===== src/rtl/alu_sequencer.sv =====
// Microprogrammed sequencer for the shared counter/ALU/accumulator datapath.
// Software loads the program RAM while idle; start runs it one word per cycle.
module alu_sequencer #(
  parameter int WIDTH = 4,
  parameter int DEPTH = 16,
  parameter int AW    = 4
) (
  input  logic             clk,
  input  logic             reset,
  input  logic             prog_we,
  input  logic [AW-1:0]    prog_addr,
  input  logic [5:0]       prog_data,
  input  logic             start,
  output logic             busy,
  output logic             done,
  output logic             prog_err,
  output logic             div0,
  output logic [AW-1:0]    pc_out,
  output logic [2:0]       op_out,
  output logic [WIDTH-1:0] w_out,
  output logic [WIDTH-1:0] b_out
);

  typedef enum logic [1:0] {
    S_IDLE = 2'd0,
    S_RUN  = 2'd1,
    S_DONE = 2'd2
  } state_t;

  state_t           state_q, state_d;
  logic [AW-1:0]    pc_q, pc_d;
  logic [WIDTH-1:0] w_q, w_d;
  logic [WIDTH-1:0] b_q, b_d;
  logic             perr_q, perr_d;
  logic             div0_q, div0_d;
  logic             mem_we;
  logic [5:0]       mem_q [DEPTH];

  logic [5:0]       instr;
  logic             instr_halt, instr_cnt, instr_lw;
  logic [2:0]       instr_op;
  logic [WIDTH-1:0] alu_s;

  assign instr      = mem_q[pc_q];
  assign instr_halt = instr[5];
  assign instr_cnt  = instr[4];
  assign instr_lw   = instr[3];
  assign instr_op   = instr[2:0];

  always_comb begin
    alu_s = '0;
    case (instr_op)
      3'd0: alu_s = w_q + b_q;
      3'd1: alu_s = w_q - b_q;
      3'd2: alu_s = w_q * b_q;
      3'd3: alu_s = (b_q == '0) ? '1 : w_q / b_q;
      3'd4: alu_s = w_q & b_q;
      3'd5: alu_s = w_q | b_q;
      3'd6: alu_s = w_q ^ b_q;
      default: alu_s = b_q;
    endcase
  end

  always_comb begin
    state_d = state_q;
    pc_d    = pc_q;
    w_d     = w_q;
    b_d     = b_q;
    perr_d  = perr_q;
    div0_d  = div0_q;
    mem_we  = 1'b0;
    op_out  = 3'd0;
    case (state_q)
      S_IDLE: begin
        mem_we = prog_we;
        if (start) begin
          state_d = S_RUN;
          pc_d    = '0;
          w_d     = '0;
          b_d     = '0;
          div0_d  = 1'b0;
        end
      end
      S_RUN: begin
        op_out = instr_op;
        if (prog_we) perr_d = 1'b1;
        if (instr_lw) w_d = alu_s;
        if (instr_cnt) b_d = b_q + WIDTH'(1);
        if (instr_op == 3'd3 && b_q == '0) div0_d = 1'b1;
        if (instr_halt || pc_q == AW'(DEPTH - 1)) state_d = S_DONE;
        else pc_d = pc_q + AW'(1);
      end
      S_DONE: begin
        // Not busy here, so a write is accepted rather than flagged.
        mem_we  = prog_we;
        state_d = S_IDLE;
      end
      default: state_d = S_IDLE;
    endcase
  end

  always_ff @(posedge clk) begin
    if (reset) begin
      state_q <= S_IDLE;
      pc_q    <= '0;
      w_q     <= '0;
      b_q     <= '0;
      perr_q  <= 1'b0;
      div0_q  <= 1'b0;
    end else begin
      state_q <= state_d;
      pc_q    <= pc_d;
      w_q     <= w_d;
      b_q     <= b_d;
      perr_q  <= perr_d;
      div0_q  <= div0_d;
    end
  end

  // Program RAM survives reset so software need not reload after an abort.
  always_ff @(posedge clk) begin
    if (mem_we && !reset) mem_q[prog_addr] <= prog_data;
  end

  assign busy     = (state_q == S_RUN);
  assign done     = (state_q == S_DONE);
  assign prog_err = perr_q;
  assign div0     = div0_q;
  assign pc_out   = pc_q;
  assign w_out    = w_q;
  assign b_out    = b_q;

endmodule


===== config.mk =====
export PLATFORM = asap7
export DESIGN_NAME = alu_sequencer
export DESIGN_NICKNAME = d
export VERILOG_FILES = /design/src/rtl/alu_sequencer.sv
export SDC_FILE = /design/constraint.sdc
export NUM_CORES = 1
export LEC_CHECK = 0
export BUFFER_PORTS_ARGS = -buffer_cell BUFx2_ASAP7_75t_R
export CORE_MARGIN = 2
export CORE_UTILIZATION = 35
export CORNER = WC
export CTS_CLUSTER_SIZE = 12
export DETAILED_ROUTE_END_ITERATION = 6
export SLEW_MARGIN = 30
export SYNTH_ARGS = -nofsm -noshare
export SYNTH_HDL_FRONTEND = slang
export SYNTH_SLANG_ARGS = --single-unit

===== constraint.sdc =====
# times in ps, capacitances in fF
create_clock -name clk -period 1042 [get_ports clk]
set_input_delay 208.4 -clock clk [delete_from_list [all_inputs] [get_ports clk]]
set_output_delay 208.4 -clock clk [all_outputs]
set_load 5 [all_outputs]

==> run_results.csv, run 1 <==
group,metric,value,unit
finish,final_cell_area,101,um^2
outcome,status,"finished clean",
worst_setup_path,worstSetupPathType,"flip-flop to flip-flop",
clock_network,worstSkewPairLatency,125,ps
routing,drc,0,
timing,min_period_over_period,89.5,%
finish,nFillCells,1274,
logic_synthesis,synth_area_leaders,"DFFHQNx1, NAND2x1, AO21x1",
logic_synthesis,yosysTopAreaCell,"DFFHQNx1",
clock_network,cts_tree,"done",
worst_hold_path,min_path_type,"flip-flop to flip-flop",
clock_network,cts_max_level,4,
placement,place_hpwl,1.44,mm
logic_synthesis,synthesis.nets,766,
timing,tns,0,ps
logic_synthesis,synth_cell_type_count,35,
timing,setup_violations,0,
run,drv_cap,0,
global_routing,track_usage,6.06,%
worst_setup_path,cp_max_fo,32,
finish,n_antenna_cell,0,
power_and_ir_drop,p_leak,1.24,uW
timing,grt_setup_unrepaired,"false",
floorplanning,chipWidth,20.2,um
logic_synthesis,synth_area,91.6,um^2
logic_synthesis,avgSynthCellArea,0.122,um^2
logic_synthesis,synth_cells,749,
routing,wire_per_inst,2.34,um
routing,dr.pass1.iters,4,
worst_setup_path,arrival,1048,ps
clock_network,clkTransAtPathRegs,22,ps
routing,drt_iter0_drc,153,
floorplanning,dieArea,407,um^2
routing,postRouteAntennaNets,0,
finish,final_common_cell,"DFFHQNx1",
logic_synthesis,yosysWarnings,1,
logic_synthesis,netlist.area_leader.share,36.9,%
global_routing,grt_max_degree,33,
worst_setup_path,r2r_slack,109,ps
routing,vias,6475,
worst_setup_path,cp-end-kind,"flip-flop",
worst_setup_path,critPathRequiredTime,1157,ps
global_routing,grt_pass1_wl,3.12,mm
routing,wl,2.08,mm
clock_network,clock_path_buffers,2,
clock_network,cts_root_buf,"BUFx4",
logic_synthesis,synth-seq-cells,116,
timing,relSlewSlack,40.9,%
logic_synthesis,synthArstFlopShare,0,%
timing,timing_hold_violations_final,0,
placement,place_congestion,0.575,
global_routing,grt_pass1_vias,5583,
floorplanning,io_pins,33,
timing,max_freq,1070,MHz
timing,layout_min_cycle_time,933,ps
power_and_ir_drop,powerDensity,3860,nW/um^2
finish,area_growth,9.85,%
finish,drive_gt1_share,31.4,%
clock_network,cts_buffers,17,
finish,nets,775,
floorplanning,dieHeight,20.2,um
clock_network,cts_hold_buf,0,
clock_network,cts_setup_buffers,0,
timing,fin_skew,7.58,ps
clock_network,ctsResizeCount,0,
floorplanning,initial_core_util,35.7,%
worst_setup_path,start_kind,"flip-flop",
placement,place_area,93.8,um^2
floorplanning,rows,59,
timing,slew_violations,0,
floorplanning,coreArea,256,um^2
timing,worst_pin_slew,189,ps
global_routing,grt_overflow,0,
power_and_ir_drop,peakVddDrop,1.09,mV
logic_synthesis,ys.flop_type,"DFFHQNx1",
finish,layout_common_cells,"DFFHQNx1, NAND2x1, AO21x1",
power_and_ir_drop,total_power,388,uW
logic_synthesis,synth-seq-area-share,36.9,%
routing,viasPerCell,7.28,
placement,port_buffers,32,
clock_network,clock-sinks,116,
## synthesized netlist by cell type, types with 2 or more instances
cell and count:
AO21x1 87, DFFHQNx1 116, BUFx2 38, INVx1 76
OA211x2 57, AND4x1 2, OA21x2 57, BUFx3 7
AO32x1 4, OR5x1 4, NOR2x1 62, NAND2x1 101
FAx1 3, XNOR2x2 11, OR4x1 7, AO33x2 2
MAJx2 3, OR3x1 19, OR2x2 7, AND3x1 24
AND2x4 2, AND5x1 2, AOI211x1 3, OA33x2 6
AOI21x1 9, AND2x2 21, OAI21x1 7, BUFx6f 5
## flip-flops by register name (all words and copies together) (netlist names), named ones only
register / count
state_q: 2
div0: 1
w_out: 4
pc_out: 4
prog_err: 1
b_out: 4
mem_q: 96
## where the power goes
| group | switching (uW) | total (uW) | internal (uW) |
|---|---|---|---|
| registers | 15.3 | 154 | 139 |
| logic | 34.7 | 82.2 | 46.8 |
| clock network | 47.0 | 152 | 105 |
## through the flow
step	util (%)	setup slack, ps	std cells	hold slack (ps)
detailed placement	36.6	135	857	97.6
finish	39.3	109	889	97.7
CTS	39.3	124	889	98.5
global route	39.3	96.6	889	101
floorplan	-	163	749	93.6
global placement	36.6	138	857	97.2
## cell type report
type	instances	area, um^2	share of cell area, %
Clock inverter	3	0.335	0.333
Inverter	77	3.47	3.45
Tap cell	118	3.44	3.42
Multi-Input combinational cell	504	49.8	49.5
Timing Repair Buffer	42	3.21	3.19
Sequential cell	116	33.9	33.6
Clock buffer	29	6.50	6.46
## path summary, 6_finish.rpt
check	end	cells after the start	startpoint
worst max-delay path	w_out[3]	16	flip-flop
worst min-delay path	div0	2	div0
worst max register to register	w_out[3]	16	flip-flop
worst min register to register	div0	2	div0
## worst max-delay path, cell delays in order, from the launching register on
cell	delay, ps
DFFHQNx3	148
BUFx6f	64
OA211x2	62
OA33x2	67
AND2x2	52
NOR2x1	36
AO21x1	38
XNOR2x2	58
FAx1	36
INVx1	35
FAx1	44
XNOR2x2	65
XNOR2x2	45
XNOR2x2	52
AO21x1	30
AO21x1	30
AO32x1	43
## per-layer routing
metal  vias up  global-route usage (%)  wire, um
M7           -                       0         0
M3         293                    11.8      1000
M2        3592                    14.3       885
M1        2555                       -         -
M6           0                       0         0
M5           0                    1.44        41
M4          35                    2.05       145
## kinds of logic (layout without fill, tap and decap cells)
logic type / after synthesis / in the layout / synth area share, %
buffers and inverters: 129 / 151 / 8.69
adders and majority gates: 6 / 6 / 1.10
xor gates and xnor gates: 11 / 11 / 1.93
DFF: 116 / 116 / 36.9
and+or+nand+nor: 252 / 252 / 24.6
AOI/OAI and AO/OA: 235 / 235 / 26.8
Power figures use the tool's default switching activity.
==> run 2, diff against run 1 <==
--- a/config.mk
+++ b/config.mk
@@ -5,6 +5,7 @@
 export SDC_FILE = /design/constraint.sdc
 export NUM_CORES = 1
 export LEC_CHECK = 0
+export ABC_AREA = 1
 export BUFFER_PORTS_ARGS = -buffer_cell BUFx2_ASAP7_75t_R
 export CORE_MARGIN = 2
 export CORE_UTILIZATION = 35
==> constraint.sdc (replaced) <==
# times in ps, capacitances in fF
create_clock -name clk -period 1140 [get_ports clk]
set_input_delay 228 -clock clk [delete_from_list [all_inputs] [get_ports clk]]
set_output_delay 228 -clock clk [all_outputs]
set_load 5 [all_outputs]
==> run 2 against run 1 <==
First-iteration DRC count fell by 19%. Sequential power fell by 11%. Maximum frequency rose by 2.9%. Worst hold slack got worse by 3.5 ps. Power fell by 12%. Via count fell by 4.6%.
==> run_results.csv, run 2 <==
group,metric,value,unit
outcome,status,"finished clean",
finish,top_register,"mem_q",
routing,drt_iter0_drc,124,
clock_network,cts_buffers,17,
global_routing,grt_max_degree,49,
clock_network,ctsResizeCount,0,
timing,setup_violations,0,
logic_synthesis,yosysTopAreaCell,"DFFHQNx1",
logic_synthesis,synth_area_leaders,"DFFHQNx1, AO21x1, NAND2x1",
routing,wl_m2,848,um
routing,drc,0,
floorplanning,io_pins,33,
routing,wire_per_inst,2.13,um
placement,pre_cts_ws,243,ps
placement,port_buffers,32,
finish,area_growth,9.32,%
finish,drive_gt1_share,27.8,%
timing,relSlewSlack,34.3,%
timing,min_period_over_period,79.5,%
global_routing,grt_pass1_vias,5538,
logic_synthesis,synth_cell_type_count,35,
clock_network,worstSkewPairLatency,123,ps
clock_network,clock-sinks,116,
logic_synthesis,synth_common_cells,"AO21x1, DFFHQNx1, NAND2x1, OA21x2, NOR2x1",
worst_setup_path,start_kind,"flip-flop",
finish,final_cell_area,101,um^2
worst_setup_path,cp_cell_sequence,"INVx2, BUFx2, AO21x1, OA21x2, AOI21x1, OAI21x1, NAND2x2, NOR2x2, AND2x2, NAND2x1, OA21x2, FAx1, INVx1, FAx1, XNOR2x2, NOR3x1, OAI21x1, NAND3x1, OAI21x1, AOI21x1",
run,drv_cap,0,
placement,place_hpwl,1.30,mm
routing,wl_m4,125,um
clock_network,clkTransAtPathRegs,22,ps
timing,timing_hold_violations_final,0,
logic_synthesis,avgSynthCellArea,0.124,um^2
floorplanning,dieHeight,20.2,um
routing,wl,1.87,mm
finish,layout_common_cells,"AO21x1, DFFHQNx1, NAND2x1",
floorplanning,chipWidth,20.2,um
worst_setup_path,worstSetupPathType,"flip-flop to flip-flop",
logic_synthesis,synth_cells,746,
logic_synthesis,synth-seq-area-share,36.7,%
placement,place_area,94.2,um^2
global_routing,track_usage,5.54,%
floorplanning,coreArea,257,um^2
finish,nFillCells,1269,
clock_network,cts_tree,"done",
finish,largest_register_ffs,96,
finish,final_cell_count_no_fill,880,
worst_setup_path,cpPeakStageDelay,96,ps
worst_setup_path,worst_path_most_repeated_cell,"OAI21x1",
logic_synthesis,synth_area,92.3,um^2
timing,slew_violations,0,
logic_synthesis,netlist.area_leader.share,36.7,%
timing,grt_setup_unrepaired,"false",
routing,vias,6176,
timing,worst_pin_slew,210,ps
finish,n_antenna_cell,0,
logic_synthesis,ys.flop_type,"DFFHQNx1",
logic_synthesis,yosysWarnings,1,
timing,max_freq,1100,MHz
logic_synthesis,synth_most_common_cell,"AO21x1",
clock_network,cts_hold_buf,0,
worst_setup_path,cp-end-kind,"flip-flop",
finish,final_common_cell,"AO21x1",
worst_setup_path,cp.buffers_inverters,3,
placement,dp_cells,848,
floorplanning,initial_core_util,35.9,%
timing,fin_ws,233,ps
timing,fin_skew,7.62,ps
logic_synthesis,synthArstFlopShare,0,%
global_routing,grt_pass1_wl,2.95,mm
power_and_ir_drop,p_leak,1.25,uW
placement,place_congestion,0.547,
worst_setup_path,cp_max_fo,34,
worst_setup_path,path_delay_family,"buffers and inverters",
finish,fin_util,39.2,%
worst_setup_path,arrival,1003,ps
routing,dr_wl_m3,867,um
floorplanning,rows,59,
clock_network,cts_root_buf,"BUFx4",
logic_synthesis,synthesis.nets,763,
power_and_ir_drop,peakVddDrop,2.05,mV
worst_setup_path,critPathRequiredTime,1236,ps
worst_hold_path,min_path_type,"flip-flop to flip-flop",
worst_setup_path,worst_path_max_delay_cell,"DFFHQNx2",
power_and_ir_drop,powerDensity,3380,nW/um^2
global_routing,grt_overflow,0,
routing,dr.pass1.iters,3,
logic_synthesis,synth-seq-cells,116,
timing,layout_min_cycle_time,907,ps
clock_network,cts_max_level,4,
timing,tns,0,ps
clock_network,clock_path_buffers,2,
finish,nets,766,
floorplanning,dieArea,409,um^2
routing,postRouteAntennaNets,0,
routing,viasPerCell,7.02,
clock_network,cts_setup_buffers,0,
run 2: cell types whose count changed in the layout (fill, tap and decap cells not counted), moves of 10 or more:
| cell | previous run | this run |
|---|---|---|
| AOI21x1 | 9 | 25 |
| AO21x1 | 87 | 141 |
| OAI21x1 | 7 | 25 |
| AND3x1 | 24 | 14 |
| AND2x2 | 21 | 33 |
| OA211x2 | 57 | 1 |
| INVx1 | 76 | 34 |
| OA21x2 | 57 | 81 |
run 2: routing by layer:
layer / up-vias / track usage (%) / part of all wire (%)
M6: 0 / 0 / 0
M5: 0 / 1.14 / 1.7
M1: 2500 / - / -
M4: 32 / 1.79 / 6.7
M7: - / 0 / 0
M3: 213 / 10.3 / 46
M2: 3431 / 13.8 / 45
run 2: per-stage QoR:
step | total power [uW] | hold slack [ps]
after global routing | 350 | 97.8
after floorplan | 205 | 93.0
final | 341 | 94.2
after CTS | 342 | 95.1
after detailed placement | 213 | 94.7
after global placement | 213 | 94.0
run 2: cells by family (layout without fill, tap and decap cells):
logic type | Yosys count | after routing | synth area share, %
xor gates and xnor gates | 7 | 7 | 1.22
buffers and inverters | 97 | 113 | 6.84
DFF | 116 | 116 | 36.7
and+or+nand+nor | 239 | 239 | 23.9
adders and majority gates | 3 | 3 | 0.664
AOI/OAI and AO/OA | 284 | 284 | 30.7
run 2: final cells by class:
cell class	count	area [um^2]	share of cell area, %
clock buffers	27	5.99	5.94
clock inverters	5	0.642	0.636
inverters	45	2.19	2.17
multi-input cells	533	52.1	51.7
flip-flops and latches	116	33.8	33.6
well taps	118	3.44	3.41
repair buffers	36	2.64	2.62
run 2: path summary, 6_finish.rpt:
check / startpoint / to / slack, ps / cells after the start
worst min register to register: div0 / div0 / 94 / 2
worst min-delay path: div0 / div0 / 94 / 2
worst max-delay path: flip-flop / w_out[3] / 233 / 20
worst max register to register: flip-flop / w_out[3] / 233 / 20
run 2: worst reg2reg max path, stage by stage, from the launching register on:
cell,delay [ps]
DFFHQNx2,96
INVx2,92
BUFx2,109
AO21x1,41
OA21x2,32
AOI21x1,17
OAI21x1,22
NAND2x2,40
NOR2x2,42
AND2x2,44
NAND2x1,14
OA21x2,37
FAx1,34
INVx1,33
FAx1,44
XNOR2x2,71
NOR3x1,24
OAI21x1,20
NAND3x1,30
OAI21x1,19
AOI21x1,21
run 2: report_power, final:
| part | switching (uW) | internal [uW] | leakage, uW |
|---|---|---|---|
| Sequential | 12.3 | 124 | 0.368 |
| Clock | 41.7 | 88.3 | 0.132 |
| Combinational | 33.7 | 39.4 | 0.751 |
| Total | 87.7 | 252 | 1.25 |
==> run 3, diff against run 2 <==
--- a/config.mk
+++ b/config.mk
@@ -5,7 +5,7 @@
 export SDC_FILE = /design/constraint.sdc
 export NUM_CORES = 1
 export LEC_CHECK = 0
-export ABC_AREA = 1
+export ABC_AREA = 0
 export BUFFER_PORTS_ARGS = -buffer_cell BUFx2_ASAP7_75t_R
 export CORE_MARGIN = 2
 export CORE_UTILIZATION = 35
==> constraint.sdc (replaced) <==
# times in ps, capacitances in fF
create_clock -name clk -period 790 [get_ports clk]
set_input_delay 158 -clock clk [delete_from_list [all_inputs] [get_ports clk]]
set_output_delay 158 -clock clk [all_outputs]
set_load 5 [all_outputs]
==> run 3 against run 2 <==
First-iteration DRC count grew 19%. Power up 42%. Critical path depth fell by 4. Clock skew barely moved. Design area is 0.55% higher. Non-clock buffer count grew 29. Setup slack got worse by 250 ps. The run now ends with setup timing unresolved. Via count is 6.9% higher. Largest cell class unchanged. Core utilization up 0.35 points. Sequential power rose by 48%.
==> run_results.csv, run 3 (same netlist as run 1, synthesis figures left out) <==
group,metric,value,unit
outcome,status,"finished, violations left",
outcome,violations,"setup timing",
power_and_ir_drop,intPower,360,uW
worst_setup_path,arrival,920,ps
finish,drive_gt1_share,33.5,%
clock_network,cts_setup_buffers,0,
finish,area_growth,10.7,%
worst_setup_path,r2r_slack,-18,ps
worst_setup_path,critPathRequiredTime,902,ps
timing,tns,-18.1,ps
timing,fin_skew,7.61,ps
worst_setup_path,cp-end-kind,"flip-flop",
finish,nets,798,
global_routing,track_usage,5.98,%
power_and_ir_drop,peakVddDrop,1.66,mV
routing,wire_per_inst,2.24,um
power_and_ir_drop,p_leak,1.25,uW
power_and_ir_drop,powerDensity,4780,nW/um^2
power_and_ir_drop,pwr-share-comb,22.8,%
worst_setup_path,start_kind,"flip-flop",
timing,fin_ws,-18.1,ps
global_routing,grt_overflow,0,
floorplanning,io_pins,33,
worst_setup_path,cp_cell_sequence,"BUFx6f, OA211x2, OA33x2, AND2x4, NOR2x2, AO21x1, XNOR2x2, FAx1, INVx1, FAx1, XNOR2x2, XNOR2x2, XNOR2x2, AO21x1, AO21x1, AO32x1",
finish,top_register,"mem_q",
routing,viasPerCell,7.26,
clock_network,cts_tree,"done",
worst_hold_path,hold_path_startpoint,"reset",
floorplanning,chipWidth,20.2,um
clock_network,clock_path_buffers,2,
worst_setup_path,worst_path_max_delay_cell,"DFFHQNx3",
worst_setup_path,worstRegToRegCells,16,
timing,slew_violations,0,
finish,final_cell_area,101,um^2
power_and_ir_drop,total_power,485,uW
power_and_ir_drop,p_sw,124,uW
routing,postRouteAntennaNets,0,
clock_network,worstSkewPairLatency,123,ps
finish,nFillCells,1272,
finish,n_antenna_cell,0,
clock_network,cts_root_buf,"BUFx4",
timing,setup_violations,1,
routing,dr.pass1.iters,4,
timing,max_freq,1240,MHz
finish,multi_input_area,50.0,um^2
routing,vias,6605,
timing,timing_hold_violations_final,0,
placement,place_area,95.7,um^2
power_and_ir_drop,seqPwrFrac,41.9,%
placement,place_hpwl,1.46,mm
worst_setup_path,worst_path_most_repeated_cell,"XNOR2x2",
power_and_ir_drop,pwr-share-clk,35.3,%
worst_hold_path,min_to,"b_out[0]",
worst_setup_path,cp_max_fo,25,
global_routing,grt_pass1_vias,5710,
global_routing,grt_max_degree,26,
finish,largest_register_ffs,96,
placement,port_buffers,32,
clock_network,cts_max_level,4,
floorplanning,rows,59,
worst_setup_path,worstSetupPathType,"flip-flop to flip-flop",
global_routing,grt_pass1_wl,3.12,mm
worst_hold_path,min_path_type,"primary input to flip-flop",
clock_network,cts_buffers,17,
worst_setup_path,r2r_end,"w_out[3]",
floorplanning,initial_core_util,35.7,%
worst_hold_path,holdPathStages,2,
clock_network,clkTransAtPathRegs,21,ps
floorplanning,dieHeight,20.2,um
floorplanning,coreArea,256,um^2
worst_setup_path,cpPeakStageDelay,117,ps
clock_network,clock-sinks,116,
routing,drt_iter0_drc,148,
routing,drc,0,
timing,worst_pin_slew,180,ps
timing,min_period_over_period,102,%
timing,layout_min_cycle_time,808,ps
floorplanning,dieArea,407,um^2
timing,relSlewSlack,43.6,%
finish,fin_util,39.6,%
routing,wl,2.04,mm
finish,final_common_cell,"DFFHQNx1",
worst_setup_path,path_delay_family,"compound AO/OA/AOI/OAI gates",
run,drv_cap,0,
clock_network,cts_hold_buf,0,
finish,seq_area,33.9,um^2
worst_setup_path,cp.buffers_inverters,2,
finish,layout_common_cells,"DFFHQNx1, NAND2x1, AO21x1",
timing,grt_setup_unrepaired,"true",
power_and_ir_drop,swShare,25.6,%
placement,place_congestion,0.576,
[run 3: what timing repair did]
action | 4_1_cts | 5_1_grt
endpoints found under the setup margin | 1 | 1
pin swaps | 0 | 0
endpoints found under the hold margin | 0 | 0
resized for setup | 1 | 0
[run 3: area by class of cell]
| class | count | area share, % |
|---|---|---|
| clock buffers | 27 | 5.36 |
| clock inverters | 3 | 0.273 |
| inverters | 77 | 3.44 |
| flip-flops and latches | 116 | 33.4 |
| well taps | 118 | 3.39 |
| repair buffers | 65 | 4.90 |
| multi-input cells | 504 | 49.3 |
[run 3: power by group through the flow]
stage	registers, uW	logic, uW	clock network [uW]
2_1_floorplan	205	98.4	0
3_3_place_gp	207	110	0
3_5_place_dp	207	110	0
4_1_cts	203	110	172
5_1_grt	205	116	178
6_report	203	111	171
[run 3: worst register-to-register path: cells and delay by family, from the launching register on]
kind,cells,stage delay (ps)
XOR/XNOR,4,219
AND/OR/NAND/NOR,2,51
AO/OA/AOI/OAI,6,259
flip-flops,1,117
adder cells (fa/ha/maj),2,70
buffers and inverters,2,82
[run 3: metal layers]
metal	share of wire (%)	GRT usage, %	wire (um)	vias up
M7	0	0	0	-
M6	0	0	0	0
M5	2.0	1.39	41	0
M4	7.9	1.89	161	39
M3	46	11.2	948	333
M2	44	14.7	891	3634
M1	-	-	-	2599
[run 3: worst max-delay path by stage]
stage	depth (start not counted)	endpoint	slack, ps
floorplan	19	w_out[3]	-50
global placement	16	w_out[3]	-8
detailed placement	16	w_out[3]	-19
CTS	16	w_out[3]	-17
global route	16	w_out[3]	-41
finish	16	w_out[3]	-18
[run 3: metrics by stage]
step / hold WS, ps / setup WS [ps] / cells
global route: 80.6 / -40.5 / 910
global placement: 96.7 / -8.19 / 880
CTS: 81.0 / -16.6 / 910
finish: 84.7 / -18.1 / 910
floorplan: 93.6 / -49.9 / 749
detailed placement: 96.7 / -18.7 / 880
